The PDK used here is ASAP7 with modified .lib files: the timing, capacitance and power values were changed, while the .lef, .gds and wire RC files are unchanged. All results below are for the modified .lib, and differ from what the original PDK gives.

## config.mk

```make
export PLATFORM = asap7
export DESIGN_NAME = multicycle_uop_sequencer_flat
export DESIGN_NICKNAME = d
export VERILOG_FILES = /design/src/rtl/useq_pkg.sv /design/src/rtl/multicycle_uop_sequencer_if.sv /design/src/rtl/useq_uop_decode.sv /design/src/rtl/multicycle_uop_sequencer.sv /design/src/flat_wrapper.sv
export SDC_FILE = /design/constraint.sdc
export NUM_CORES = 1
export LEC_CHECK = 0
export ABC_CLOCK_PERIOD_IN_PS = 580
export BUFFER_PORTS_ARGS = -buffer_cell BUFx2_ASAP7_75t_R
export CORE_ASPECT_RATIO = 0.6
export CORE_MARGIN = 1
export CORE_UTILIZATION = 40
export CORNER = TC
export CTS_BUF_LIST = BUFx16f_ASAP7_75t_R
export DETAILED_ROUTE_END_ITERATION = 16
export GPL_TIMING_DRIVEN = 0
export MAX_ROUTING_LAYER = M5
export PLACE_DENSITY = 0.66
export SLEW_MARGIN = 25
export SYNTH_ARGS = -nofsm -noshare
export SYNTH_HDL_FRONTEND = slang
export SYNTH_SLANG_ARGS = --single-unit
export TC_NLDM_LIB_FILES = /design/modified/asap7sc7p5t_AO_RVT_TT_nldm_211120.lib /design/modified/asap7sc7p5t_INVBUF_RVT_TT_nldm_220122.lib /design/modified/asap7sc7p5t_OA_RVT_TT_nldm_211120.lib /design/modified/asap7sc7p5t_SIMPLE_RVT_TT_nldm_211120.lib /design/modified/asap7sc7p5t_SEQ_RVT_TT_nldm_220123.lib
```

## constraint.sdc

```tcl
# times in ps, capacitances in fF
create_clock -name clk -period 580 [get_ports clk]
set_input_delay 29 -clock clk [delete_from_list [all_inputs] [get_ports clk]]
set_output_delay 29 -clock clk [all_outputs]
set_load 1 [all_outputs]
```

## src/rtl/useq_pkg.sv

```systemverilog
// Shared types and constants for the multicycle micro-op sequencer.
// Optional XCHGM expansion is enabled by defining USEQ_XCHGM_EN.
package useq_pkg;

    localparam logic [5:0] OP_SWP   = 6'b111111;
    localparam logic [5:0] OP_XCHGM = 6'b111110;

    localparam logic [3:0] EXEC_ADD  = 4'b0000;
    localparam logic [3:0] EXEC_SWP1 = 4'b1100;
    localparam logic [3:0] EXEC_SWP2 = 4'b1101;

    localparam logic [1:0] SEL_NONE   = 2'b00;
    localparam logic [1:0] SEL_FIRST  = 2'b01;
    localparam logic [1:0] SEL_SECOND = 2'b10;
    localparam logic [1:0] SEL_TEMP   = 2'b11;

    typedef enum logic [2:0] {
        S_IDLE  = 3'd0,
        S_SWP_A = 3'd1,
        S_SWP_B = 3'd2
`ifdef USEQ_XCHGM_EN
        ,
        S_MX_LD = 3'd3,
        S_MX_ST = 3'd4,
        S_MX_WB = 3'd5
`endif
    } state_e;

    typedef struct packed {
        logic [3:0] exec_cmd;
        logic [1:0] swp_sel;
        logic       wb_en;
        logic       mem_r_en;
        logic       mem_w_en;
        logic       freeze;
        logic       last;
    } uop_t;

    // First micro-op state for an opcode; S_IDLE means "not sequenced".
    function automatic state_e start_state(input logic [5:0] op);
        start_state = S_IDLE;
        if (op == OP_SWP)
            start_state = S_SWP_A;
`ifdef USEQ_XCHGM_EN
        if (op == OP_XCHGM)
            start_state = S_MX_LD;
`endif
    endfunction

    function automatic state_e seq_next(input state_e s);
        seq_next = S_IDLE;
        unique case (s)
            S_SWP_A: seq_next = S_SWP_B;
`ifdef USEQ_XCHGM_EN
            S_MX_LD: seq_next = S_MX_ST;
            S_MX_ST: seq_next = S_MX_WB;
`endif
            default: seq_next = S_IDLE;
        endcase
    endfunction

endpackage

```

## src/rtl/multicycle_uop_sequencer_if.sv

```systemverilog
// ID-stage bundle between the pipeline and the micro-op sequencer.
// Carries the XCHGM enables too; they stay 0 unless USEQ_XCHGM_EN is set.
interface multicycle_uop_sequencer_if;

    logic        id_valid;
    logic [5:0]  opcode;
    logic        hazard_stall;
    logic        flush;

    logic        freeze;
    logic        seq_active;
    logic        uop_valid;
    logic [3:0]  exec_cmd;
    logic [1:0]  swp_sel;
    logic        wb_en;
    logic        mem_r_en;
    logic        mem_w_en;
    logic [15:0] seq_done_cnt;

    modport master (
        output id_valid, opcode, hazard_stall, flush,
        input  freeze, seq_active, uop_valid, exec_cmd, swp_sel,
        input  wb_en, mem_r_en, mem_w_en, seq_done_cnt
    );

    modport slave (
        input  id_valid, opcode, hazard_stall, flush,
        output freeze, seq_active, uop_valid, exec_cmd, swp_sel,
        output wb_en, mem_r_en, mem_w_en, seq_done_cnt
    );

endinterface

```

## src/rtl/useq_uop_decode.sv

```systemverilog
// State-to-control-bundle decoder for the micro-op sequencer.
// MX_* rows exist only when USEQ_XCHGM_EN is defined.
module useq_uop_decode
    import useq_pkg::*;
(
    input  state_e state,
    output uop_t   uop
);

    always_comb begin
        uop          = '0;
        uop.exec_cmd = EXEC_ADD;
        uop.swp_sel  = SEL_NONE;
        unique case (state)
            S_SWP_A: begin
                uop.exec_cmd = EXEC_SWP1;
                uop.swp_sel  = SEL_FIRST;
                uop.wb_en    = 1'b1;
                uop.freeze   = 1'b1;
            end
            S_SWP_B: begin
                uop.exec_cmd = EXEC_SWP2;
                uop.swp_sel  = SEL_SECOND;
                uop.wb_en    = 1'b1;
                uop.last     = 1'b1;
            end
`ifdef USEQ_XCHGM_EN
            S_MX_LD: begin
                uop.swp_sel  = SEL_TEMP;
                uop.mem_r_en = 1'b1;
                uop.freeze   = 1'b1;
            end
            S_MX_ST: begin
                uop.mem_w_en = 1'b1;
                uop.freeze   = 1'b1;
            end
            S_MX_WB: begin
                uop.swp_sel  = SEL_TEMP;
                uop.wb_en    = 1'b1;
                uop.last     = 1'b1;
            end
`endif
            default: begin
                uop.exec_cmd = EXEC_ADD;
                uop.swp_sel  = SEL_NONE;
            end
        endcase
    end

endmodule

```

## src/rtl/multicycle_uop_sequencer.sv

```systemverilog
// Expands multi-cycle opcodes (SWP; XCHGM with USEQ_XCHGM_EN) into micro-ops,
// freezing IF/ID and overriding the ID control bundle while a sequence runs.
module multicycle_uop_sequencer
    import useq_pkg::*;
(
    input  logic                      clk,
    input  logic                      rst_n,
    multicycle_uop_sequencer_if.slave bus
);

    state_e      state_q;
    state_e      state_d;
    state_e      first;
    uop_t        uop;
    logic [15:0] cnt_q;
    logic        busy;
    logic        start;
    logic        live;
    logic        done;

    useq_uop_decode u_dec (
        .state (state_q),
        .uop   (uop)
    );

    assign first = start_state(bus.opcode);
    assign busy  = (state_q != S_IDLE);

    // rst_n gates start so every output reads 0 while reset is held.
    assign start = rst_n & ~busy & bus.id_valid
                 & ~bus.hazard_stall & ~bus.flush
                 & (first != S_IDLE);

    assign live = busy & ~bus.hazard_stall & ~bus.flush;
    assign done = live & uop.last;

    always_comb begin
        state_d = state_q;
        if (bus.flush)
            state_d = S_IDLE;
        else if (start)
            state_d = first;
        else if (busy && !bus.hazard_stall)
            state_d = seq_next(state_q);
    end

    always_ff @(posedge clk or negedge rst_n) begin
        if (!rst_n)
            state_q <= S_IDLE;
        else
            state_q <= state_d;
    end

    always_ff @(posedge clk or negedge rst_n) begin
        if (!rst_n)
            cnt_q <= '0;
        else if (done)
            cnt_q <= cnt_q + 16'd1;
    end

    // A flushed micro-op releases the freeze so IF/ID can take the redirect.
    assign bus.freeze = busy
                      ? (~bus.flush & (uop.freeze | bus.hazard_stall))
                      : start;

    assign bus.seq_active   = busy;
    assign bus.uop_valid    = live;
    assign bus.exec_cmd     = uop.exec_cmd;
    assign bus.swp_sel      = uop.swp_sel;
    assign bus.wb_en        = uop.wb_en & live;
    assign bus.mem_r_en     = uop.mem_r_en & live;
    assign bus.mem_w_en     = uop.mem_w_en & live;
    assign bus.seq_done_cnt = cnt_q;

endmodule

```

## src/flat_wrapper.sv

```systemverilog
// flat-port wrapper written by rule: the top's interface ports become plain ports
module multicycle_uop_sequencer_flat import useq_pkg::*;
  (clk, rst_n, bus_id_valid, bus_opcode, bus_hazard_stall, bus_flush, bus_freeze, bus_seq_active, bus_uop_valid, bus_exec_cmd, bus_swp_sel, bus_wb_en, bus_mem_r_en, bus_mem_w_en, bus_seq_done_cnt);
  multicycle_uop_sequencer_if bus_i ();
  input  logic clk;
  input  logic rst_n;
  input wire logic [$bits(bus_i.id_valid)-1:0] bus_id_valid;
  input wire logic [$bits(bus_i.opcode)-1:0] bus_opcode;
  input wire logic [$bits(bus_i.hazard_stall)-1:0] bus_hazard_stall;
  input wire logic [$bits(bus_i.flush)-1:0] bus_flush;
  output wire logic [$bits(bus_i.freeze)-1:0] bus_freeze;
  output wire logic [$bits(bus_i.seq_active)-1:0] bus_seq_active;
  output wire logic [$bits(bus_i.uop_valid)-1:0] bus_uop_valid;
  output wire logic [$bits(bus_i.exec_cmd)-1:0] bus_exec_cmd;
  output wire logic [$bits(bus_i.swp_sel)-1:0] bus_swp_sel;
  output wire logic [$bits(bus_i.wb_en)-1:0] bus_wb_en;
  output wire logic [$bits(bus_i.mem_r_en)-1:0] bus_mem_r_en;
  output wire logic [$bits(bus_i.mem_w_en)-1:0] bus_mem_w_en;
  output wire logic [$bits(bus_i.seq_done_cnt)-1:0] bus_seq_done_cnt;
  assign bus_i.id_valid = bus_id_valid;
  assign bus_i.opcode = bus_opcode;
  assign bus_i.hazard_stall = bus_hazard_stall;
  assign bus_i.flush = bus_flush;
  assign bus_freeze = bus_i.freeze;
  assign bus_seq_active = bus_i.seq_active;
  assign bus_uop_valid = bus_i.uop_valid;
  assign bus_exec_cmd = bus_i.exec_cmd;
  assign bus_swp_sel = bus_i.swp_sel;
  assign bus_wb_en = bus_i.wb_en;
  assign bus_mem_r_en = bus_i.mem_r_en;
  assign bus_mem_w_en = bus_i.mem_w_en;
  assign bus_seq_done_cnt = bus_i.seq_done_cnt;
  multicycle_uop_sequencer u_core (.clk(clk), .rst_n(rst_n), .bus(bus_i));
endmodule
```

## asap7_excerpts/config.mk

```make
# Excerpt of asap7/config.mk
# A value set with ?= is a default, which the design's own settings replace.
export DONT_USE_CELLS          = *x1p*_ASAP7* *xp*_ASAP7*
export DONT_USE_CELLS          += SDF* ICG*
export MIN_ROUTING_LAYER       ?= M2
export MIN_CLK_ROUTING_LAYER   ?= M4
export MAX_ROUTING_LAYER       ?= M7
```

## asap7_excerpts/tech.lef

```lef
# Excerpt of asap7/lef/asap7_tech_1x_201209.lef
LAYER M2
  TYPE ROUTING ;
  DIRECTION HORIZONTAL ;
  WIDTH 0.018 ;
  PITCH 0.045 0.036 ;
END M2
LAYER M3
  TYPE ROUTING ;
  DIRECTION VERTICAL ;
  PITCH 0.036 ;
  WIDTH 0.018 ;
END M3
LAYER M4
  TYPE ROUTING ;
  DIRECTION HORIZONTAL ;
  PITCH 0.048 ;
  WIDTH 0.024 ;
END M4
LAYER M5
  TYPE ROUTING ;
  DIRECTION VERTICAL ;
  PITCH 0.048 ;
  WIDTH 0.024 ;
END M5
LAYER M6
  TYPE ROUTING ;
  DIRECTION HORIZONTAL ;
  PITCH 0.064 ;
  WIDTH 0.032 ;
END M6
LAYER M7
  TYPE ROUTING ;
  DIRECTION VERTICAL ;
  PITCH 0.064 ;
  WIDTH 0.032 ;
  TYPE ROUTING ;
  DIRECTION VERTICAL ;
END M7
# Excerpt of asap7/lef/asap7sc7p5t_28_R_1x_220121a.lef
SITE asap7sc7p5t
  CLASS CORE ;
  SIZE 0.054 BY 0.270 ;
END asap7sc7p5t
```

## asap7_excerpts/setRC.tcl

```tcl
# Excerpt of asap7/setRC.tcl
# kohm/um and fF/um, for estimates until the routed wires are extracted.
set_layer_rc -layer M2 -resistance 4.62311E-02 -capacitance 1.84542E-01
set_layer_rc -layer M3 -resistance 3.63251E-02 -capacitance 1.53955E-01
set_layer_rc -layer M4 -resistance 2.03083E-02 -capacitance 1.89434E-01
set_layer_rc -layer M5 -resistance 1.93005E-02 -capacitance 1.71593E-01
set_layer_rc -layer M6 -resistance 1.18619E-02 -capacitance 1.76146E-01
set_layer_rc -layer M7 -resistance 1.25311E-02 -capacitance 1.47030E-01
set_wire_rc -signal -resistance 3.23151E-02 -capacitance 1.73323E-01
set_wire_rc -clock -resistance 5.13971E-02 -capacitance 1.44549E-01
```

## asap7_excerpts/modified/cells.lib

```liberty
/* Modified .lib (not the original ASAP7 values) */
/* Excerpt of the modified library that the flow read. It holds, for a selection of cell families,
   the type with the most total area after synthesis of run 1. Some cells of the worst setup path
   after synthesis of run 1 are included. Some of that path's arcs have their delay table, with only
   the index points near the path's slews and loads. Of an arc's conditions, only those that set its
   delay on the path are kept. Further tables are examples, with their first few index points only.
   Units and nominal conditions, the same in each file, are given once. Everything else is left out.
   */
/* /design/modified/asap7sc7p5t_AO_RVT_TT_nldm_211120.lib (modified) */
library (asap7sc7p5t_AO_RVT_TT_nldm_211120) {
  delay_model : table_lookup;
  capacitive_load_unit (1,ff);
  leakage_power_unit : "1pW";
  time_unit : "1ps";
  voltage_unit : "1V";
  input_threshold_pct_fall : 50;
  input_threshold_pct_rise : 50;
  nom_voltage : 0.7;
  output_threshold_pct_fall : 50;
  output_threshold_pct_rise : 50;
  slew_lower_threshold_pct_fall : 10;
  slew_lower_threshold_pct_rise : 10;
  slew_upper_threshold_pct_fall : 90;
  slew_upper_threshold_pct_rise : 90;
  lu_table_template (delay_template_7x7_x1) {
    variable_1 : input_net_transition;
    variable_2 : total_output_net_capacitance;
  }
  cell (AOI21x1_ASAP7_75t_R) {
    area : 0.11664;
    leakage_power () {
      value : 63.4795;
    }
    pin (Y) {
      direction : output;
      function : "(!A1 * !B) + (!A2 * !B)";
      timing () {
        related_pin : "A1";
        timing_sense : negative_unate;
        timing_type : combinational;
        cell_rise (delay_template_7x7_x1) {
          index_1 ("5, 10");
          index_2 ("0.36, 0.72");
          values ( \
            "10.8557, 12.8858", \
            "12.5127, 14.5236" \
          );
        }
      }
    }
    pin (A1) {
      direction : input;
      capacitance : 0.890016;
      rise_capacitance : 0.879064;
      fall_capacitance : 0.890016;
    }
    pin (A2) {
      direction : input;
      capacitance : 0.770631;
      rise_capacitance : 0.770631;
      fall_capacitance : 0.769972;
    }
    pin (B) {
      direction : input;
      capacitance : 0.907496;
      rise_capacitance : 0.907496;
      fall_capacitance : 0.90592;
    }
  }
}
/* /design/modified/asap7sc7p5t_INVBUF_RVT_TT_nldm_220122.lib (modified) */
library (asap7sc7p5t_INVBUF_RVT_TT_nldm_211120) {
  lu_table_template (delay_template_7x7_x1) {
    variable_1 : input_net_transition;
    variable_2 : total_output_net_capacitance;
  }
  power_lut_template (power_template_7x7_x1) {
    variable_1 : input_transition_time;
    variable_2 : total_output_net_capacitance;
  }
  cell (BUFx2_ASAP7_75t_R) {
    area : 0.0729;
    leakage_power () {
      value : 103.684;
    }
    pin (Y) {
      direction : output;
      function : "A";
      timing () {
        related_pin : "A";
        timing_sense : positive_unate;
        timing_type : combinational;
        cell_fall (delay_template_7x7_x1) {
          index_1 ("5, 10, 20, 40");
          index_2 ("2.88, 5.76, 11.52, 23.04");
          values ( \
            "21.9481, 27.3161, 37.1879, 56.3996", \
            "23.6892, 29.0579, 38.9301, 58.177", \
            "27.3555, 32.6558, 42.6321, 61.8695", \
            "34.09, 39.4798, 49.3919, 68.5437" \
          );
        }
      }
    }
    pin (A) {
      direction : input;
      capacitance : 0.406052;
      rise_capacitance : 0.406052;
      fall_capacitance : 0.406015;
    }
  }
  cell (INVx1_ASAP7_75t_R) {
    area : 0.04374;
    leakage_power () {
      value : 21.4867;
    }
    pin (Y) {
      direction : output;
      function : "!A";
      timing () {
        related_pin : "A";
        timing_sense : negative_unate;
        timing_type : combinational;
        cell_rise (delay_template_7x7_x1) {
          index_1 ("5, 10");
          index_2 ("0.72, 1.44, 2.88");
          values ( \
            "7.87415, 11.219, 17.7561", \
            "9.91727, 13.2421, 19.7367" \
          );
        }
      }
      internal_power () {
        related_pin : "A";
        rise_power (power_template_7x7_x1) {
          index_1 ("5, 10");
          index_2 ("0.72, 1.44");
          values ( \
            "0.156833, 0.160937", \
            "0.149946, 0.153817" \
          );
        }
      }
    }
    pin (A) {
      direction : input;
      capacitance : 0.526939;
      rise_capacitance : 0.526939;
      fall_capacitance : 0.5267;
    }
  }
}
/* /design/modified/asap7sc7p5t_OA_RVT_TT_nldm_211120.lib (modified) */
library (asap7sc7p5t_OA_RVT_TT_nldm_211120) {
  lu_table_template (delay_template_7x7_x1) {
    variable_1 : input_net_transition;
    variable_2 : total_output_net_capacitance;
  }
  cell (OAI21x1_ASAP7_75t_R) {
    area : 0.11664;
    leakage_power () {
      value : 93.857;
    }
    pin (Y) {
      direction : output;
      function : "(!A1 * !A2) + (!B)";
      timing () {
        related_pin : "A1";
        timing_sense : negative_unate;
        timing_type : combinational;
        cell_rise (delay_template_7x7_x1) {
          index_1 ("5, 10, 20");
          index_2 ("0.72, 1.44");
          values ( \
            "15.1875, 19.3767", \
            "17.4174, 21.6487", \
            "22.0429, 26.4938" \
          );
        }
      }
    }
    pin (A1) {
      direction : input;
      capacitance : 1.05678;
      rise_capacitance : 1.05678;
      fall_capacitance : 1.0422;
    }
    pin (A2) {
      direction : input;
      capacitance : 0.904872;
      rise_capacitance : 0.904872;
      fall_capacitance : 0.904801;
    }
    pin (B) {
      direction : input;
      capacitance : 1.18816;
      rise_capacitance : 1.18612;
      fall_capacitance : 1.18816;
    }
  }
}
/* /design/modified/asap7sc7p5t_SIMPLE_RVT_TT_nldm_211120.lib (modified) */
library (asap7sc7p5t_SIMPLE_RVT_TT_nldm_211120) {
  lu_table_template (delay_template_7x7_x1) {
    variable_1 : input_net_transition;
    variable_2 : total_output_net_capacitance;
  }
  power_lut_template (power_template_7x7_x1) {
    variable_1 : input_transition_time;
    variable_2 : total_output_net_capacitance;
  }
  cell (AND2x2_ASAP7_75t_R) {
    area : 0.08748;
    leakage_power () {
      value : 89.8716;
    }
    pin (Y) {
      direction : output;
      function : "(A * B)";
      timing () {
        related_pin : "A";
        timing_sense : positive_unate;
        timing_type : combinational;
        cell_rise (delay_template_7x7_x1) {
          index_1 ("5, 10");
          index_2 ("1.44, 2.88");
          values ( \
            "23.1535, 27.423", \
            "24.5967, 28.8534" \
          );
        }
      }
    }
    pin (A) {
      direction : input;
      capacitance : 0.372161;
      rise_capacitance : 0.372161;
      fall_capacitance : 0.361979;
    }
    pin (B) {
      direction : input;
      capacitance : 0.405268;
      rise_capacitance : 0.405039;
      fall_capacitance : 0.405268;
    }
  }
  cell (NAND2x1_ASAP7_75t_R) {
    area : 0.08748;
    leakage_power () {
      value : 59.3031;
    }
    pin (Y) {
      direction : output;
      function : "(!A) + (!B)";
      timing () {
        related_pin : "A";
        timing_sense : negative_unate;
        timing_type : combinational;
        cell_rise (delay_template_7x7_x1) {
          index_1 ("5, 10, 20");
          index_2 ("0.72, 1.44");
          values ( \
            "13.0751, 16.81", \
            "15.2365, 19.094", \
            "19.8459, 23.6307" \
          );
        }
      }
    }
    pin (A) {
      direction : input;
      capacitance : 1.03969;
      rise_capacitance : 1.03969;
      fall_capacitance : 1.00167;
    }
    pin (B) {
      direction : input;
      capacitance : 1.03985;
      rise_capacitance : 1.03829;
      fall_capacitance : 1.03985;
    }
  }
  cell (NOR2x1_ASAP7_75t_R) {
    area : 0.08748;
    leakage_power () {
      value : 34.4664;
    }
    pin (Y) {
      direction : output;
      function : "(!A * !B)";
      timing () {
        related_pin : "A";
        timing_sense : negative_unate;
        timing_type : combinational;
        cell_rise (delay_template_7x7_x1) {
          index_1 ("5, 10");
          index_2 ("0.72, 1.44, 2.88");
          values ( \
            "9.21118, 11.9957, 17.4812", \
            "10.7035, 13.51, 19.024" \
          );
        }
      }
    }
    pin (A) {
      direction : input;
      capacitance : 1.1015;
      rise_capacitance : 1.06012;
      fall_capacitance : 1.1015;
    }
    pin (B) {
      direction : input;
      capacitance : 1.1189;
      rise_capacitance : 1.1189;
      fall_capacitance : 1.11618;
    }
  }
  cell (OR3x1_ASAP7_75t_R) {
    area : 0.08748;
    leakage_power () {
      value : 69.1505;
    }
    pin (Y) {
      direction : output;
      function : "(A) + (B) + (C)";
    }
    pin (A) {
      direction : input;
      capacitance : 0.668405;
      rise_capacitance : 0.668405;
      fall_capacitance : 0.666036;
    }
    pin (B) {
      direction : input;
      capacitance : 0.62496;
      rise_capacitance : 0.61217;
      fall_capacitance : 0.62496;
    }
    pin (C) {
      direction : input;
      capacitance : 0.625283;
      rise_capacitance : 0.611299;
      fall_capacitance : 0.625283;
    }
  }
  cell (OR5x1_ASAP7_75t_R) {
    area : 0.11664;
    pin (Y) {
      direction : output;
      function : "(A) + (B) + (C) + (D) + (E)";
      timing () {
        related_pin : "B";
        timing_sense : positive_unate;
        timing_type : combinational;
        cell_fall (delay_template_7x7_x1) {
          index_1 ("10, 20");
          index_2 ("0.72, 1.44, 2.88");
          values ( \
            "35.557, 39.4639, 45.6905", \
            "37.3819, 41.2929, 47.5261" \
          );
        }
      }
      timing () {
        related_pin : "D";
        timing_sense : positive_unate;
        timing_type : combinational;
        cell_fall (delay_template_7x7_x1) {
          index_1 ("20, 40");
          index_2 ("0.72, 1.44, 2.88");
          values ( \
            "41.1482, 45.0404, 51.3003", \
            "44.2006, 48.1042, 54.3456" \
          );
        }
      }
    }
    pin (A) {
      direction : input;
      capacitance : 0.583827;
      rise_capacitance : 0.583827;
      fall_capacitance : 0.582286;
    }
    pin (B) {
      direction : input;
      capacitance : 0.530724;
      rise_capacitance : 0.517716;
      fall_capacitance : 0.530724;
    }
    pin (C) {
      direction : input;
      capacitance : 0.528847;
      rise_capacitance : 0.515466;
      fall_capacitance : 0.528847;
    }
    pin (D) {
      direction : input;
      capacitance : 0.529559;
      rise_capacitance : 0.516456;
      fall_capacitance : 0.529559;
    }
    pin (E) {
      direction : input;
      capacitance : 0.571717;
      rise_capacitance : 0.557665;
      fall_capacitance : 0.571717;
    }
  }
  cell (TIEHIx1_ASAP7_75t_R) {
    area : 0.04374;
    leakage_power () {
      value : 0.447185;
    }
    pin (H) {
      direction : output;
      function : "1";
    }
  }
  cell (XNOR2x1_ASAP7_75t_R) {
    area : 0.17496;
    leakage_power () {
      value : 78.9983;
    }
    pin (Y) {
      direction : output;
      function : "(A * B) + (!A * !B)";
      internal_power () {
        related_pin : "B";
        when : "!A";
        rise_power (power_template_7x7_x1) {
          index_1 ("5, 10");
          index_2 ("0.72, 1.44");
          values ( \
            "0.365968, 0.368124", \
            "0.362932, 0.364771" \
          );
        }
      }
    }
    pin (A) {
      direction : input;
      capacitance : 1.64112;
      rise_capacitance : 1.60527;
      fall_capacitance : 1.64112;
    }
    pin (B) {
      direction : input;
      capacitance : 1.63766;
      rise_capacitance : 1.62588;
      fall_capacitance : 1.63766;
    }
  }
  cell (XNOR2x2_ASAP7_75t_R) {
    area : 0.16038;
    pin (Y) {
      direction : output;
      function : "(A * B) + (!A * !B)";
      timing () {
        related_pin : "B";
        timing_sense : negative_unate;
        timing_type : combinational;
        when : "!A";
        cell_rise (delay_template_7x7_x1) {
          index_1 ("10, 20");
          index_2 ("1.44, 2.88, 5.76");
          values ( \
            "28.5479, 31.6971, 37.4647", \
            "31.4133, 34.5863, 40.3552" \
          );
        }
      }
    }
    pin (A) {
      direction : input;
      capacitance : 1.05047;
      rise_capacitance : 1.04586;
      fall_capacitance : 1.05047;
    }
    pin (B) {
      direction : input;
      capacitance : 1.01558;
      rise_capacitance : 1.01558;
      fall_capacitance : 0.902632;
    }
  }
}
/* /design/modified/asap7sc7p5t_SEQ_RVT_TT_nldm_220123.lib (modified) */
library (asap7sc7p5t_SEQ_RVT_TT_nldm_220123) {
  lu_table_template (delay_template_7x7) {
    variable_1 : input_net_transition;
    variable_2 : total_output_net_capacitance;
  }
  power_lut_template (passive_power_template_7x1) {
    variable_1 : input_transition_time;
  }
  cell (DFFASRHQNx1_ASAP7_75t_R) {
    area : 0.37908;
    leakage_power () {
      value : 158.705;
    }
    pin (QN) {
      direction : output;
      function : "IQN";
      timing () {
        related_pin : "CLK";
        timing_sense : non_unate;
        timing_type : rising_edge;
        cell_fall (delay_template_7x7) {
          index_1 ("5, 10");
          index_2 ("0.72, 1.44, 2.88");
          values ( \
            "46.0383, 51.157, 59.1502", \
            "47.5445, 52.675, 60.672" \
          );
        }
      }
    }
    pin (CLK) {
      direction : input;
      capacitance : 0.430496;
      rise_capacitance : 0.430496;
      fall_capacitance : 0.428819;
      internal_power () {
        when : "(!D * !RESETN * !SETN * !QN)";
        rise_power (passive_power_template_7x1) {
          index_1 ("5, 10, 20");
          values ( \
            "0.333767, 0.330135, 0.324035" \
          );
        }
      }
    }
    pin (D) {
      direction : input;
      capacitance : 0.522361;
      rise_capacitance : 0.522361;
      fall_capacitance : 0.519642;
    }
    pin (RESETN) {
      direction : input;
      capacitance : 0.688005;
      rise_capacitance : 0.688005;
      fall_capacitance : 0.685711;
    }
    pin (SETN) {
      direction : input;
      capacitance : 1.00389;
      rise_capacitance : 1.00183;
      fall_capacitance : 1.00389;
    }
    ff (IQN,IQNN) {
      clear : "!SETN";
      clocked_on : "CLK";
      next_state : "!D";
      preset : "!RESETN";
    }
  }
}
```

(results with the modified .lib)
## Yosys cells after proc, flatten, opt, wreduce, memory -nomap -nowiden

Cells that the tools add are included.

- $add $sub $neg: 1
- Equality and inequality tests: 3
- Muxes and demuxes: 10
- Bitwise gates (word level): 14
- Reductions and logical operators: 6

Operators with widths:

| cell | number |
|---|---|
| adder 16 x 1 -> 16 bit, second input constant | 1 |
| case mux 6 bit (2 select lines) | 1 |
| AND 1 bit | 10 |
| two-way mux 3 bit | 3 |
| nonzero test 3 bit | 3 |
| equality test 6 bit, second input constant | 1 |
| two-way mux 1 bit | 5 |
| equality test 3 x 1 -> 1 bit, second input constant | 1 |
| equality test 3 x 2 -> 1 bit, second input constant | 1 |
| inverter 1 bit | 3 |
| two-way mux 2 bit | 1 |
| OR reduction 2 bit | 1 |
| logical AND 1 bit | 1 |
| logical NOT 1 bit | 1 |
| OR 1 bit | 1 |

- Flip-flop bits (word level): 19
- Output and inout bits: 28
- Logic and storage cells: 36

## Longest topological paths before layout

Gate-level depths: netlist of run 1.

- Word-level depth: 9
- Mapped depth: 6
- Depth with buffers taken out: 4

## Hierarchy

Synthesis of run 1 repeated with hierarchy kept, for this count alone.

- Cell total of the unflattened synthesis: 114
- Area, all modules: 15.717 sq um

Modules (own cells, without submodules):

| module | instances | cells each | area each (sq um) | seq. area each (sq um) |
|---|---|---|---|---|
| multicycle_uop_sequencer | 1 | 98 | 14.420 | 6.823 |
| useq_uop_decode | 1 | 16 | 1.298 | 0.000 |

## Worst setup path after synthesis of run 1

Ideal clock, no wire load.

- Path type: register -> register
- Start: reg u_core.cnt_q[3], in the netlist u_core.bus.seq_done_cnt[3]
- End: reg u_core.cnt_q[12], in the netlist u_core.bus.seq_done_cnt[12]
- Setup time: 16.5 ps
- Arrival time: 206.4 ps
- Required time: 563.5 ps
- Setup slack: 357.1 ps
- Cell stages (with the launch flop): 6
- Clock period less this slack: 222.9 ps
- Path through: DFFASRHQNx1 -> BUFx2 -> OR5x1 -> BUFx2 -> OR5x1 -> XNOR2x2

- Cells in the longest elaborated chain, start to end: 1

Ends and longest elaborated chain:

| item | line | source |
|---|---|---|
| start: declaration | multicycle_uop_sequencer.sv:15 | `logic [15:0] cnt_q;` |
| start signal: assignment | multicycle_uop_sequencer.sv:58 | `cnt_q <= cnt_q + 16'd1;` |
| adder 16 x 1 -> 16 bit | multicycle_uop_sequencer.sv:58 |  |

No other way between the ends.
A chain may end at the register's enable or synchronous reset.

## Worst setup path in the final report of run 1

- Start: reg u_core.state_q[1]
- End: out bus_wb_en

- Cells in the longest elaborated chain, start to end: 4
- Elaborated cells between the ends (all ways): 8

Ends and longest elaborated chain:

| item | line | source |
|---|---|---|
| start: declaration | multicycle_uop_sequencer.sv:11 | `state_e state_q;` |
| start signal: assignment | multicycle_uop_sequencer.sv:51 | `state_q <= state_d;` |
| equality test 3 x 2 -> 1 bit (tied with other cells) | useq_uop_decode.sv:14 | `unique case (state)` |
| OR reduction 2 bit (no source line) or AND 1 bit (tied branches) | -- |  |
| two-way mux 1 bit or AND 1 bit (tied branches) | useq_uop_decode.sv:14, multicycle_uop_sequencer.sv:34 |  |
| AND 1 bit * | multicycle_uop_sequencer.sv:70 | `assign bus.wb_en = uop.wb_en & live;` |
| end: declaration | flat_wrapper.sv:16 | `output wire logic [$bits(bus_i.wb_en)-1:0] bus_wb_en;` |

Mark *: on every way between the ends. The rest lies on a longest branch, timed or not.

## The excerpt's cells in the synthesized netlist of run 1

Cells by type:

| cell type | number | area (sq um) |
|---|---|---|
| DFFASRHQNx1 | 18 | 6.823 |
| XNOR2x1 | 7 | 1.225 |
| XNOR2x2 | 6 | 0.962 |
| INVx1 | 19 | 0.831 |
| OR3x1 | 9 | 0.787 |
| BUFx2 | 10 | 0.729 |
| AND2x2 | 5 | 0.437 |
| OAI21x1 | 3 | 0.350 |
| OR5x1 | 3 | 0.350 |
| NAND2x1 | 2 | 0.175 |
| AOI21x1 | 1 | 0.117 |
| NOR2x1 | 1 | 0.087 |
| TIEHIx1 | 1 | 0.044 |
| other types (12) | 22 | 2.347 |
| all cells | 107 | 15.265 |

## Worst setup path after synthesis of run 1, arc by arc

Ideal clock, no wire load.

- Path type: register -> register
- Launch clock arrival: 0.0 ps

Arc by arc:

| cell type | pins | transitions | slew at the input (ps) | fanout | load capacitance (fF) | arc delay (ps) |
|---|---|---|---|---|---|---|
| DFFASRHQNx1 | CLK->QN | rise->fall | 0.0 | 1 | 0.41 | 42.3 |
| BUFx2 | A->Y | fall->fall | 16.1 | 6 | 4.02 | 28.1 |
| OR5x1 | B->Y | fall->fall | 18.5 | 1 | 0.41 | 35.4 |
| BUFx2 | A->Y | fall->fall | 11.9 | 9 | 5.82 | 29.8 |
| OR5x1 | D->Y | fall->fall | 24.3 | 1 | 0.90 | 42.8 |
| XNOR2x2 | B->Y | fall->rise | 15.1 | 1 | 0.52 | 28.0 |

- Arrival time: 206.4 ps
- Required time: 563.5 ps
- Setup slack: 357.1 ps

(results with the modified .lib)
==> metrics.json, run 1 <==
{
  "synth_seq_cells": {"value": 18},
  "clk_pin_slew_worst_paths": {"value": 9, "unit": "ps"},
  "worstPathArrival": {"value": 223, "unit": "ps"},
  "finalInstanceArea": {"value": 20.5, "unit": "µm²"},
  "m3_wirelength": {"value": 121, "unit": "µm"},
  "finalMaxSlewViolations": {"value": 0},
  "syn_area": {"value": 15.3, "unit": "µm²"},
  "worstSkewPairLatency": {"value": 36, "unit": "ps"},
  "portBuffers": {"value": 33},
  "cts-htree-levels": {"value": 1},
  "pre_cts_ws": {"value": 330, "unit": "ps"},
  "grt_pass1_vias": {"value": 1064},
  "tritoncts_clock_tree": {"value": "built"},
  "root_buffer": {"value": "BUFx16f_ASAP7_75t_R"},
  "cp-start-kind": {"value": "register"},
  "drtAntennaViolNets": {"value": 0},
  "clock_path_buffers": {"value": 2},
  "synth_area_per_cell": {"value": 0.143, "unit": "µm²"},
  "worst_ep_required_time": {"value": 551, "unit": "ps"},
  "netlist.top_cell.by_area": {"value": "DFFASRHQNx1_ASAP7_75t_R"},
  "synth.distinct_cells": {"value": 25},
  "synth_area_leaders": {"value": "DFFASRHQNx1_ASAP7_75t_R, XNOR2x1_ASAP7_75t_R, XNOR2x2_ASAP7_75t_R"},
  "num_rows": {"value": 17},
  "yosys.area_share.simple": {"value": 23.2, "unit": "%"},
  "min_period_over_period": {"value": 43.4, "unit": "%"},
  "synth_largest_type_area_fraction": {"value": 44.7, "unit": "%"},
  "vdd.ir_drop.worst": {"value": 1.74, "unit": "mV"},
  "regToRegStartpoint": {"value": "u_core.state_q[0]$_DFFE_PN0P_"},
  "floorplan.core_area": {"value": 36.4, "unit": "µm²"},
  "non_filler_cells_in_the_finished_layout": {"value": 196},
  "grt_pass1_wl": {"value": 463, "unit": "µm"},
  "worst_case_setup_margin_in_the_final_layout": {"value": 328, "unit": "ps"},
  "worst_setup_path_end_kind": {"value": "output pin"},
  "placed_area": {"value": 19.5, "unit": "µm²"},
  "worstMarginPinSlew": {"value": 79.5, "unit": "ps"},
  "die_span_y": {"value": 6.79, "unit": "µm"},
  "crit_buf_inv": {"value": 3},
  "design.die.area": {"value": 67.7, "unit": "µm²"},
  "detail_route.wirelength.m2": {"value": 111, "unit": "µm"},
  "drt_pass1_iterations": {"value": 2},
  "post-place-cells": {"value": 193},
  "post_layout_nets": {"value": 175},
  "worst_hold_check_path_type": {"value": "input pin to asynchronous set/reset pin"},
  "max_capacitance_violation_count": {"value": 0},
  "post-dp-hpwl": {"value": 230, "unit": "µm"},
  "share_of_the_synthesized_netlist_area_taken_by_xor_and_xnor_gates": {"value": 14.3, "unit": "%"},
  "async_reset_ff_share": {"value": 100, "unit": "%"},
  "max_stage_delay_cell_worst_path": {"value": "DFFASRHQNx1_ASAP7_75t_R"},
  "antenna_cells": {"value": 0},
  "detail_route.wl_per_cell": {"value": 1.44, "unit": "µm"},
  "cts.repair_timing.setup_buffer_count": {"value": 0},
  "worstPathMaxFanout": {"value": 7},
  "global_route_total_overflow": {"value": 0},
  "post_drt_via_cell_ratio": {"value": 5.46},
  "cts-resized-gates": {"value": 0},
  "timing_hold_violations_final": {"value": 0},
  "critPathTopFamily": {"value": "simple AND/OR/NAND/NOR gates"},
  "dominant_combinational_cell_family_by_area_after_synthesis": {"value": "simple AND/OR/NAND/NOR gates"},
  "regToRegSetupSlack": {"value": 342, "unit": "ps"},
  "cts.sinks": {"value": 18},
  "final.fill_count": {"value": 199},
  "first_iter_violations": {"value": 15},
  "post-route-drc-count": {"value": 0},
  "grt_max_degree": {"value": 20},
  "track_usage": {"value": 7.12, "unit": "%"},
  "yosysWarningCount": {"value": 1},
  "cts.hold.buffers_added": {"value": 0},
  "total_neg_setup_slack": {"value": 0, "unit": "ps"},
  "period_minus_slack": {"value": 252, "unit": "ps"},
  "main_flop_type_after_synthesis": {"value": "DFFASRHQNx1_ASAP7_75t_R"},
  "synth-compound-area-share": {"value": 4.30, "unit": "%"},
  "leakagePower": {"value": 10.2, "unit": "nW"},
  "post_route_cells_drive_above_1_share": {"value": 40.7, "unit": "%"},
  "power.density_cell_area": {"value": 5160, "unit": "nW/µm²"},
  "path_depth": {"value": 6},
  "synth_seq_area_share": {"value": 44.7, "unit": "%"},
  "grt_setup_unrepaired": {"value": "no"},
  "post_synth_fa_ha_maj_area_fraction": {"value": 0, "unit": "%"},
  "r2r-end": {"value": "u_core.bus.seq_done_cnt[7]$_DFFE_PN0P_"},
  "die_w": {"value": 9.98, "unit": "µm"},
  "pin_count": {"value": 39},
  "synth_cells": {"value": 107},
  "finalWeightedCongestion": {"value": 0.594},
  "cts_made_buffers": {"value": 3},
  "floorplan.initialDensity": {"value": 41.9, "unit": "%"},
  "timing.slew.headroom": {"value": 75.2, "unit": "%"},
  "fmaxAchievable": {"value": 3970, "unit": "MHz"},
  "yosysMostFrequentCell": {"value": "INVx1_ASAP7_75t_R"},
  "dr_wl_m4": {"value": 18, "unit": "µm"},
  "rr_worst_depth": {"value": 5},
  "path_cells": {"value": "BUFx2 -> INVx1 -> AND2x2 -> OR2x2 -> AND2x2 -> BUFx2"},
  "critical_path_class": {"value": "register to output pin"},
  "report.final.setup_viol": {"value": 0},
  "clock-skew-final": {"value": 1.47, "unit": "ps"},
  "area_growth_syn_to_layout": {"value": 34.0, "unit": "%"},
  "run_status": {"value": "finished clean"},
  "worst_path_largest_cell_delay": {"value": 44, "unit": "ps"},
  "via_count": {"value": 1071},
  "synth_commonest_cells": {"value": "INVx1_ASAP7_75t_R, DFFASRHQNx1_ASAP7_75t_R, BUFx2_ASAP7_75t_R"},
  "totalWireLength": {"value": 282, "unit": "µm"}
}
## report_power, final
group	switching [W]	internal [W]	leakage, nW
sequential	0.00000133	0.0000352	1.63
clock	0.0000124	0.0000440	1.17
combinational	0.00000588	0.00000676	7.37
## cell usage in the layout, fill, tap and decap left out
cell	synthesis	routed
AOI21x1_ASAP7_75t_R	1	1
BUFx6f_ASAP7_75t_R	2	2
DFFASRHQNx1_ASAP7_75t_R	18	18
BUFx4f_ASAP7_75t_R	1	1
OAI21x1_ASAP7_75t_R	3	3
AND3x1_ASAP7_75t_R	1	1
OR5x1_ASAP7_75t_R	3	3
AO21x1_ASAP7_75t_R	1	1
TIELOx1_ASAP7_75t_R	1	3
OR2x2_ASAP7_75t_R	2	2
AND5x1_ASAP7_75t_R	1	1
NOR2x1_ASAP7_75t_R	1	1
XNOR2x1_ASAP7_75t_R	7	7
AND2x4_ASAP7_75t_R	2	2
OR4x1_ASAP7_75t_R	7	7
OA21x2_ASAP7_75t_R	1	1
BUFx16f_ASAP7_75t_R	0	3
TIEHIx1_ASAP7_75t_R	1	18
XNOR2x2_ASAP7_75t_R	6	6
INVx1_ASAP7_75t_R	19	19
BUFx2_ASAP7_75t_R	10	43
AND4x1_ASAP7_75t_R	2	2
NAND2x1_ASAP7_75t_R	2	2
OR4x2_ASAP7_75t_R	1	1
OR3x1_ASAP7_75t_R	9	9
AND2x2_ASAP7_75t_R	5	5
## layer usage
layer,up-vias,share of wire [%],GRT usage (%)
M1,413,-,-
M2,573,39,11.2
M3,53,43,10.0
M4,32,6.4,2.54
M5,0,11,3.21
M6,0,0,-
M7,-,0,-
## how the worst max path moves through the flow
stage,to,slack [ps],start
after floorplan,u_core.bus.seq_done_cnt[12]$_DFFE_PN0P_,357,u_core.bus.seq_done_cnt[3]$_DFFE_PN0P_
after global placement,bus_freeze,330,rst_n
after detailed placement,bus_freeze,330,rst_n
after CTS,bus_wb_en,327,u_core.state_q[1]$_DFFE_PN0P_
after global routing,bus_freeze,319,rst_n
final,bus_wb_en,328,u_core.state_q[1]$_DFFE_PN0P_
## layout make-up
type | count | area [µm²] | area share [%]
Tap cell | 34 | 0.991 | 4.85
Buffer | 13 | 1.14 | 5.56
Clock buffer | 3 | 0.962 | 4.70
Tie cell | 21 | 0.919 | 4.49
Timing Repair Buffer | 33 | 2.41 | 11.8
Multi-Input combinational cell | 55 | 6.39 | 31.2
Inverter | 19 | 0.831 | 4.06
Sequential cell | 18 | 6.82 | 33.4
## stage by stage
step | hold slack [ps] | utilization [%] | total power (W)
after floorplan | 10.4 | - | 0.0000450
after global placement | 46.2 | 53.5 | 0.0000495
after detailed placement | 46.0 | 53.5 | 0.0000497
after CTS | 8.03 | 56.1 | 0.000106
after global routing | 10.1 | 56.1 | 0.000108
final | 6.59 | 56.1 | 0.000106
## flip-flops by register name, indices dropped and copies added (netlist names)
register,cells
u_core.state_q,2
u_core.bus.seq_done_cnt,16
## cell families (layout without fill, tap and decap cells)
group,count (synthesis),after routing
buffers and inverters,32,68
other,2,21
DFF,18,18
xor gates and xnor gates,13,13
and+or+nand+nor,36,36
AOI/OAI and AO/OA,6,6
Power figures use the tool's default switching activity.
==> inputs of run 2 (changes only) <==
--- a/config.mk
+++ b/config.mk
@@ -5,7 +5,8 @@
 export SDC_FILE = /design/constraint.sdc
 export NUM_CORES = 1
 export LEC_CHECK = 0
-export ABC_CLOCK_PERIOD_IN_PS = 580
+export ABC_AREA = 1
+export ABC_CLOCK_PERIOD_IN_PS = 260
 export BUFFER_PORTS_ARGS = -buffer_cell BUFx2_ASAP7_75t_R
 export CORE_ASPECT_RATIO = 0.6
 export CORE_MARGIN = 1
@@ -15,7 +16,7 @@
 export DETAILED_ROUTE_END_ITERATION = 16
 export GPL_TIMING_DRIVEN = 0
 export MAX_ROUTING_LAYER = M5
-export PLACE_DENSITY = 0.66
+export PLACE_DENSITY = 0.65
 export SLEW_MARGIN = 25
 export SYNTH_ARGS = -nofsm -noshare
 export SYNTH_HDL_FRONTEND = slang
==> constraint.sdc (replaced) <==
# times in ps, capacitances in fF
create_clock -name clk -period 260 [get_ports clk]
set_input_delay 13 -clock clk [delete_from_list [all_inputs] [get_ports clk]]
set_output_delay 13 -clock clk [all_outputs]
set_load 1 [all_outputs]
(results with the modified .lib)
==> run 2 against run 1 <==
Sequential cell count is the same. First-iteration DRC count grew to 2.5 times the previous value. Global-route usage hardly changed. Clock skew is 0.42 ps lower. Cell count is 16% higher. Clock-buffer cell count is the same. Total power grew to 3.1 times the previous value. Via count up 9.9%. Critical endpoint is now bus_freeze. Sequential power rose to 3.1 times the previous value. Hold slack improved by 1.8 ps.
==> metrics.json, run 2 <==
{
  "run_status": {"value": "finished clean"},
  "worstSkewPairLatency": {"value": 35, "unit": "ps", "change": "about the same"},
  "netlist.top_cell.by_area": {"value": "DFFASRHQNx1_ASAP7_75t_R"},
  "share_seq_of_total_power": {"value": 34.3, "unit": "%", "change": "-0.3 points"},
  "power_report.internal_total": {"value": 0.000246, "unit": "W", "change": "+190%"},
  "regToRegStartpoint": {"value": "u_core.state_q[0]$_DFFE_PN0P_"},
  "num_rows": {"value": 18, "change": "+1"},
  "die_w": {"value": 10.4, "unit": "µm", "change": "+4.4%"},
  "switching_power_summed_over_all_nets": {"value": 0.0000817, "unit": "W", "change": "+320%"},
  "worst_ep_required_time": {"value": 247, "unit": "ps", "change": "-304 ps"},
  "portBuffers": {"value": 35, "change": "+6.1%"},
  "synth_area_leaders": {"value": "DFFASRHQNx1_ASAP7_75t_R, NOR2x1_ASAP7_75t_R, XOR2x2_ASAP7_75t_R"},
  "worst_hold_slack": {"value": 8.36, "unit": "ps", "change": "+1.77 ps"},
  "finalWeightedCongestion": {"value": 0.528, "change": "-11%"},
  "tritoncts_clock_tree": {"value": "built"},
  "synth.distinct_cells": {"value": 25, "change": "unchanged"},
  "post_drt_via_cell_ratio": {"value": 5.16, "change": "-5.5%"},
  "period_minus_slack": {"value": 249, "unit": "ps"},
  "cts_made_buffers": {"value": 3, "change": "unchanged"},
  "grt_pass1_vias": {"value": 1239, "change": "+16%"},
  "cts.sinks": {"value": 18, "change": "unchanged"},
  "largest_register_ffs": {"value": 16, "change": "unchanged"},
  "root_buffer": {"value": "BUFx16f_ASAP7_75t_R"},
  "max_capacitance_violation_count": {"value": 0, "change": "unchanged"},
  "synth_area_per_cell": {"value": 0.130, "unit": "µm²", "change": "-9.0%"},
  "total_neg_setup_slack": {"value": 0, "unit": "ps", "change": "unchanged"},
  "worstPathMaxFanout": {"value": 4, "change": "-3"},
  "antenna_cells": {"value": 0, "change": "unchanged"},
  "post-route-drc-count": {"value": 0, "change": "unchanged"},
  "timing.slew.headroom": {"value": 73.9, "unit": "%", "change": "-1.3 points"},
  "vdd.ir_drop.worst": {"value": 5.15, "unit": "mV", "change": "+200%"},
  "syn_area": {"value": 17.0, "unit": "µm²", "change": "+11%"},
  "yosysWarningCount": {"value": 1, "change": "unchanged"},
  "async_reset_ff_share": {"value": 100, "unit": "%", "change": "unchanged"},
  "design.die.area": {"value": 73.4, "unit": "µm²", "change": "+8.5%"},
  "worstMarginPinSlew": {"value": 83.5, "unit": "ps", "change": "+4.03 ps"},
  "power_switching_share": {"value": 24.9, "unit": "%", "change": "+6.3 points"},
  "floorplan.initialDensity": {"value": 41.8, "unit": "%", "change": "-0.10 points"},
  "rr_worst_depth": {"value": 8, "change": "+3"},
  "drt_pass1_iterations": {"value": 2, "change": "unchanged"},
  "first_iter_violations": {"value": 38, "change": "+23"},
  "layout.cells.most_common": {"value": "BUFx2_ASAP7_75t_R"},
  "cp-start-kind": {"value": "register"},
  "cts-resized-gates": {"value": 0, "change": "unchanged"},
  "detail_route.wl_per_cell": {"value": 1.35, "unit": "µm", "change": "-6.4%"},
  "synth_seq_cells": {"value": 18, "change": "unchanged"},
  "totalWireLength": {"value": 307, "unit": "µm", "change": "+8.9%"},
  "post_layout_nets": {"value": 205, "change": "+17%"},
  "main_flop_type_after_synthesis": {"value": "DFFASRHQNx1_ASAP7_75t_R"},
  "grt_max_degree": {"value": 20, "change": "unchanged"},
  "area_growth_syn_to_layout": {"value": 33.7, "unit": "%"},
  "start_point_of_the_critical_path": {"value": "u_core.state_q[1]$_DFFE_PN0P_"},
  "clock-skew-final": {"value": 1.05, "unit": "ps", "change": "-0.422 ps"},
  "synth_cells": {"value": 131, "change": "+22%"},
  "post-dp-hpwl": {"value": 258, "unit": "µm", "change": "+12%"},
  "die_span_y": {"value": 7.05, "unit": "µm", "change": "+3.9%"},
  "most_frequent_cells_in_the_layout": {"value": "BUFx2_ASAP7_75t_R, INVx1_ASAP7_75t_R, DFFASRHQNx1_ASAP7_75t_R, TIEHIx1_ASAP7_75t_R, NOR2x1_ASAP7_75t_R"},
  "worst_setup_path_end_kind": {"value": "output pin"},
  "synth_commonest_cells": {"value": "INVx1_ASAP7_75t_R, DFFASRHQNx1_ASAP7_75t_R, NOR2x1_ASAP7_75t_R"},
  "pin_count": {"value": 39, "change": "unchanged"},
  "post_route_cells_drive_above_1_share": {"value": 38.5, "unit": "%", "change": "-2.2 points"},
  "fmaxAchievable": {"value": 4020, "unit": "MHz"},
  "min_period_over_period": {"value": 95.8, "unit": "%"},
  "cts-htree-levels": {"value": 1, "change": "unchanged"},
  "drtAntennaViolNets": {"value": 0, "change": "unchanged"},
  "clk_pin_slew_worst_paths": {"value": 9, "unit": "ps", "change": "about the same"},
  "leakagePower": {"value": 11.0, "unit": "nW", "change": "+8.2%"},
  "critical_path_class": {"value": "register to output pin"},
  "timing_hold_violations_final": {"value": 0, "change": "unchanged"},
  "power.share.combinational": {"value": 27.4, "unit": "%", "change": "+15 points"},
  "clock_power_share": {"value": 38.3, "unit": "%", "change": "-15 points"},
  "worst_hold_check_path_type": {"value": "input pin to asynchronous set/reset pin"},
  "worstPathArrival": {"value": 236, "unit": "ps", "change": "+13 ps"},
  "clock_path_buffers": {"value": 2, "change": "unchanged"},
  "yosysMostFrequentCell": {"value": "INVx1_ASAP7_75t_R"},
  "floorplan.core_area": {"value": 40.7, "unit": "µm²", "change": "+12%"},
  "synth_seq_area_share": {"value": 40.1, "unit": "%", "change": "-4.6 points"},
  "grt_setup_unrepaired": {"value": "no"},
  "global_route_total_overflow": {"value": 0, "change": "unchanged"},
  "grt_pass1_wl": {"value": 525, "unit": "µm", "change": "+13%"},
  "synth_largest_type_area_fraction": {"value": 40.1, "unit": "%", "change": "-4.6 points"},
  "power.density_cell_area": {"value": 14400, "unit": "nW/µm²", "change": "+180%"},
  "report.final.setup_viol": {"value": 0, "change": "unchanged"},
  "via_count": {"value": 1177, "change": "+9.9%"},
  "track_usage": {"value": 7.10, "unit": "%", "change": "-0.017 points"},
  "finalMaxSlewViolations": {"value": 0, "change": "unchanged"}
}
## run 2: cell types whose count changed in the layout (fill, tap and decap cells not counted), moves of 4 or more
cell and change:
NOR2x1_ASAP7_75t_R +14, XOR2x2_ASAP7_75t_R +8, INVx1_ASAP7_75t_R +7, XNOR2x1_ASAP7_75t_R -7, NAND2x1_ASAP7_75t_R +6, XNOR2x2_ASAP7_75t_R -6, AO21x1_ASAP7_75t_R +4
## run 2: through the flow
step	power [W]	instances	setup slack, ps	instance area [µm²]	util (%)
after floorplan	0.000174	150	34.1	17.8	-
after global placement	0.000201	221	24.3	21.4	52.7
after detailed placement	0.000202	221	20.8	21.4	52.7
after CTS	0.000329	227	4.57	22.6	55.7
after global routing	0.000338	228	2.06	22.7	55.9
final	0.000328	228	10.9	22.7	55.9
## run 2: cell families after synthesis
group           count (synthesis)  synth area share (%)
simple gates                   52                  30.6
buf+inv                        38                  12.2
flops                          18                  40.1
xor+xnor                       11                  10.6
compound gates                 10                  5.92
other cells                     2                 0.515
## run 2: metal layers
metal	vias to the layer above	GRT usage (%)	routed length, µm
M1	485	-	-
M2	610	13.1	135
M3	61	9.50	130
M4	21	2.17	25
M5	0	2.07	16
M6	0	-	0
M7	-	-	0
## run 2: repair_timing
action / CTS / global route
pin swaps: 1 / 1
setup buffers: 2 / 1
hold buffers: 1 / 0
endpoints found under the hold margin: 18 / 0
setup endpoints to repair: 1 / 1
## run 2: area by class of cell
cell class | instances | area (µm²)
Fill cell | 223 | 17.9
Multi-Input combinational cell | 73 | 8.02
Sequential cell | 18 | 6.82
Timing Repair Buffer | 39 | 2.89
Inverter | 29 | 1.34
Tap cell | 36 | 1.05
Clock buffer | 3 | 0.962
Tie cell | 21 | 0.919
Buffer | 9 | 0.729
## run 2: path summary, 6_finish.rpt
check	endpoint	slack, ps
min in group clk	u_core.state_q[1]$_DFFE_PN0P_	35
worst max register to register	u_core.bus.seq_done_cnt[6]$_DFFE_PN0P_	21
worst max-delay path	bus_freeze	11
max in group asynchronous	u_core.bus.seq_done_cnt[7]$_DFFE_PN0P_	233
worst min register to register	u_core.bus.seq_done_cnt[3]$_DFFE_PN0P_	59
worst min-delay path	u_core.bus.seq_done_cnt[14]$_DFFE_PN0P_	8
## run 2: power by group through the flow
| stage | sequential [W] | clock, W | combinational, W |
|---|---|---|---|
| 2_1_floorplan | 0.000112 | 0 | 0.0000616 |
| 3_3_place_gp | 0.000114 | 0 | 0.0000875 |
| 3_5_place_dp | 0.000114 | 0 | 0.0000884 |
| 4_1_cts | 0.000112 | 0.000127 | 0.0000900 |
| 5_1_grt | 0.000113 | 0.000129 | 0.0000952 |
| 6_report | 0.000112 | 0.000126 | 0.0000900 |
## run 2: critical path, cell delays in order (launching register included)
cell                     delay, ps
DFFASRHQNx1_ASAP7_75t_R         64
NAND2x2_ASAP7_75t_R             28
INVx2_ASAP7_75t_R               11
NAND2x1_ASAP7_75t_R             23
NOR2x1_ASAP7_75t_R              22
AO21x1_ASAP7_75t_R              31
BUFx2_ASAP7_75t_R               20
==> inputs of run 3 (changes only) <==
--- a/config.mk
+++ b/config.mk
@@ -6,7 +6,7 @@
 export NUM_CORES = 1
 export LEC_CHECK = 0
 export ABC_AREA = 1
-export ABC_CLOCK_PERIOD_IN_PS = 260
+export ABC_CLOCK_PERIOD_IN_PS = 270
 export BUFFER_PORTS_ARGS = -buffer_cell BUFx2_ASAP7_75t_R
 export CORE_ASPECT_RATIO = 0.6
 export CORE_MARGIN = 1
==> constraint.sdc (replaced) <==
# times in ps, capacitances in fF
create_clock -name clk -period 270 [get_ports clk]
set_input_delay 13.5 -clock clk [delete_from_list [all_inputs] [get_ports clk]]
set_output_delay 13.5 -clock clk [all_outputs]
set_load 1 [all_outputs]
(results with the modified .lib)
==> run 3 against run 2 <==
Die area unchanged. Register-to-register slack better by 9 ps. Non-clock buffer count unchanged. Global-route usage shrank 0.089 points. Critical path depth stayed put. Combinational power is 4.4% lower. Clock power decreased by 4%. Total power fell by 3.9%. Sequential cell count unchanged. Largest cell class unchanged. Largest power group unchanged.
==> metrics.json, run 3 (synthesized netlist as in run 2, its figures left out) <==
{
  "dr_wl_m4": {"value": 24, "unit": "µm", "change": "-4.0%"},
  "num_rows": {"value": 18, "change": "unchanged"},
  "pin_count": {"value": 39, "change": "unchanged"},
  "cp-start-kind": {"value": "register"},
  "timing_hold_violations_final": {"value": 0, "change": "unchanged"},
  "finalInstanceArea": {"value": 22.7, "unit": "µm²", "change": "unchanged"},
  "grt_pass1_vias": {"value": 1226, "change": "-1.0%"},
  "power_report.internal_total": {"value": 0.000237, "unit": "W", "change": "-3.9%"},
  "global_route_total_overflow": {"value": 0, "change": "unchanged"},
  "critical_path_class": {"value": "register to output pin"},
  "post-dp-hpwl": {"value": 258, "unit": "µm", "change": "unchanged"},
  "floorplan.initialDensity": {"value": 41.8, "unit": "%", "change": "unchanged"},
  "leakagePower": {"value": 11.1, "unit": "nW", "change": "+0.63%"},
  "layout.cells.most_common": {"value": "BUFx2_ASAP7_75t_R"},
  "post_route_cells_drive_above_1_share": {"value": 38.5, "unit": "%", "change": "unchanged"},
  "root_buffer": {"value": "BUFx16f_ASAP7_75t_R"},
  "grt_pass1_wl": {"value": 518, "unit": "µm", "change": "-1.3%"},
  "cts-resized-gates": {"value": 0, "change": "unchanged"},
  "report.final.setup_viol": {"value": 0, "change": "unchanged"},
  "grt_setup_unrepaired": {"value": "no"},
  "first_iter_violations": {"value": 36, "change": "-5.3%"},
  "antenna_cells": {"value": 0, "change": "unchanged"},
  "cts.sinks": {"value": 18, "change": "unchanged"},
  "die_w": {"value": 10.4, "unit": "µm", "change": "unchanged"},
  "largest_register_ffs": {"value": 16, "change": "unchanged"},
  "total_neg_setup_slack": {"value": 0, "unit": "ps", "change": "unchanged"},
  "power.density_cell_area": {"value": 13900, "unit": "nW/µm²", "change": "-3.9%"},
  "worstSkewPairLatency": {"value": 35, "unit": "ps", "change": "about the same"},
  "post-route-drc-count": {"value": 0, "change": "unchanged"},
  "finalWeightedCongestion": {"value": 0.528, "change": "unchanged"},
  "grt_max_degree": {"value": 20, "change": "unchanged"},
  "power_switching_share": {"value": 24.9, "unit": "%", "change": "+0.033 points"},
  "placed_area": {"value": 21.4, "unit": "µm²", "change": "unchanged"},
  "run_status": {"value": "finished clean"},
  "die_span_y": {"value": 7.05, "unit": "µm", "change": "unchanged"},
  "worstMarginPinSlew": {"value": 83.3, "unit": "ps", "change": "-0.152 ps"},
  "worstPathArrival": {"value": 244, "unit": "ps", "change": "+8 ps"},
  "detail_route.wl_per_cell": {"value": 1.36, "unit": "µm", "change": "+0.65%"},
  "clock-skew-final": {"value": 1.05, "unit": "ps", "change": "-0.000390 ps"},
  "period_minus_slack": {"value": 258, "unit": "ps"},
  "finalMaxSlewViolations": {"value": 0, "change": "unchanged"},
  "timing.slew.headroom": {"value": 74.0, "unit": "%", "change": "about the same"},
  "drt_pass1_iterations": {"value": 2, "change": "unchanged"},
  "worst_ep_required_time": {"value": 257, "unit": "ps", "change": "+10 ps"},
  "design.die.area": {"value": 73.4, "unit": "µm²", "change": "unchanged"},
  "totalWireLength": {"value": 309, "unit": "µm", "change": "+0.65%"},
  "floorplan.core_area": {"value": 40.7, "unit": "µm²", "change": "unchanged"},
  "worst_setup_path_end_kind": {"value": "output pin"},
  "cts-htree-levels": {"value": 1, "change": "unchanged"},
  "share_seq_of_total_power": {"value": 34.3, "unit": "%", "change": "about the same"},
  "post_layout_nets": {"value": 205, "change": "unchanged"},
  "via_count": {"value": 1177, "change": "unchanged"},
  "m3_wirelength": {"value": 133, "unit": "µm", "change": "+2.3%"},
  "min_period_over_period": {"value": 95.4, "unit": "%"},
  "fmaxAchievable": {"value": 3880, "unit": "MHz"},
  "clk_pin_slew_worst_paths": {"value": 9, "unit": "ps", "change": "about the same"},
  "drtAntennaViolNets": {"value": 0, "change": "unchanged"},
  "switching_power_summed_over_all_nets": {"value": 0.0000786, "unit": "W", "change": "-3.8%"},
  "clock_path_buffers": {"value": 2, "change": "unchanged"},
  "power.share.combinational": {"value": 27.3, "unit": "%", "change": "about the same"},
  "area_growth_syn_to_layout": {"value": 33.7, "unit": "%", "change": "unchanged"},
  "post_drt_via_cell_ratio": {"value": 5.16, "change": "unchanged"},
  "track_usage": {"value": 7.01, "unit": "%", "change": "-0.089 points"},
  "tritoncts_clock_tree": {"value": "built"},
  "cts_made_buffers": {"value": 3, "change": "unchanged"},
  "detail_route.wirelength.m2": {"value": 135, "unit": "µm", "change": "unchanged"},
  "portBuffers": {"value": 35, "change": "unchanged"},
  "clock_power_share": {"value": 38.4, "unit": "%", "change": "about the same"},
  "worstPathMaxFanout": {"value": 5, "change": "+1"},
  "max_capacitance_violation_count": {"value": 0, "change": "unchanged"},
  "vdd.ir_drop.worst": {"value": 4.96, "unit": "mV", "change": "-3.7%"},
  "most_frequent_cells_in_the_layout": {"value": "BUFx2_ASAP7_75t_R, INVx1_ASAP7_75t_R, DFFASRHQNx1_ASAP7_75t_R, TIEHIx1_ASAP7_75t_R, NOR2x1_ASAP7_75t_R"},
  "worst_hold_check_path_type": {"value": "input pin to asynchronous set/reset pin"}
}
[run 3: cell type report]
| cell class | instances | area (µm²) |
|---|---|---|
| Sequential cell | 18 | 6.82 |
| Inverter | 29 | 1.34 |
| Clock buffer | 3 | 0.962 |
| Tap cell | 36 | 1.05 |
| Multi-Input combinational cell | 73 | 8.02 |
| Timing Repair Buffer | 39 | 2.89 |
| Fill cell | 223 | 17.9 |
| Buffer | 9 | 0.729 |
| Tie cell | 21 | 0.919 |
[run 3: path summary, 6_finish.rpt]
path	from	to	slack [ps]	cells after the start
setup / recovery	u_core.state_q[1]$_DFFE_PN0P_	bus_freeze	12	6
hold / removal	rst_n	u_core.bus.seq_done_cnt[14]$_DFFE_PN0P_	9	2
setup reg to reg	u_core.state_q[0]$_DFFE_PN0P_	u_core.bus.seq_done_cnt[6]$_DFFE_PN0P_	30	8
hold reg to reg	u_core.bus.seq_done_cnt[3]$_DFFE_PN0P_	u_core.bus.seq_done_cnt[3]$_DFFE_PN0P_	59	1
max in group asynchronous	rst_n	u_core.bus.seq_done_cnt[7]$_DFFE_PN0P_	243	2
min in group clk	bus_flush	u_core.state_q[1]$_DFFE_PN0P_	35	5
[run 3: power by group through the flow]
stage,registers [W],clock network (W),logic [W]
3_3_place_gp,0.000109,0,0.0000842
6_report,0.000108,0.000121,0.0000860
3_5_place_dp,0.000110,0,0.0000851
2_1_floorplan,0.000108,0,0.0000594
4_1_cts,0.000109,0.000122,0.0000858
5_1_grt,0.000109,0.000125,0.0000909
[run 3: metal layers]
metal	global-route usage, %	share of wire, %
M3	9.37	43
M2	12.9	44
M6	-	0
M7	-	0
M4	2.17	7.8
M5	2.07	5.2
[run 3: timing repair]
item | 4_1_cts | 5_1_grt
setup endpoints to repair | 0 | 1
hold buffers | 1 | 0
endpoints found under the hold margin | 18 | 0
setup buffers | 0 | 3
[run 3: metrics by stage]
| step | instances | power (W) | utilization, % | hold WS (ps) | setup WS (ps) |
|---|---|---|---|---|---|
| 2_1_floorplan | 150 | 0.000167 | - | -5.12 | 44.1 |
| 3_3_place_gp | 221 | 0.000194 | 52.7 | 31.8 | 34.3 |
| 3_5_place_dp | 221 | 0.000195 | 52.7 | 32.4 | 30.8 |
| 4_1_cts | 225 | 0.000317 | 55.2 | 9.94 | 1.33 |
| 5_1_grt | 228 | 0.000325 | 55.9 | 13.8 | 3.76 |
| 6_report | 228 | 0.000315 | 55.9 | 8.82 | 12.4 |
[run 3: worst max-delay path, stage by stage (launching register included)]
cell and delay [ps]:
DFFASRHQNx1_ASAP7_75t_R 65, NAND2x2_ASAP7_75t_R 33, INVx2_ASAP7_75t_R 12, NAND2x1_ASAP7_75t_R 24
NOR2x1_ASAP7_75t_R 22, AO21x1_ASAP7_75t_R 31, BUFx2_ASAP7_75t_R 20
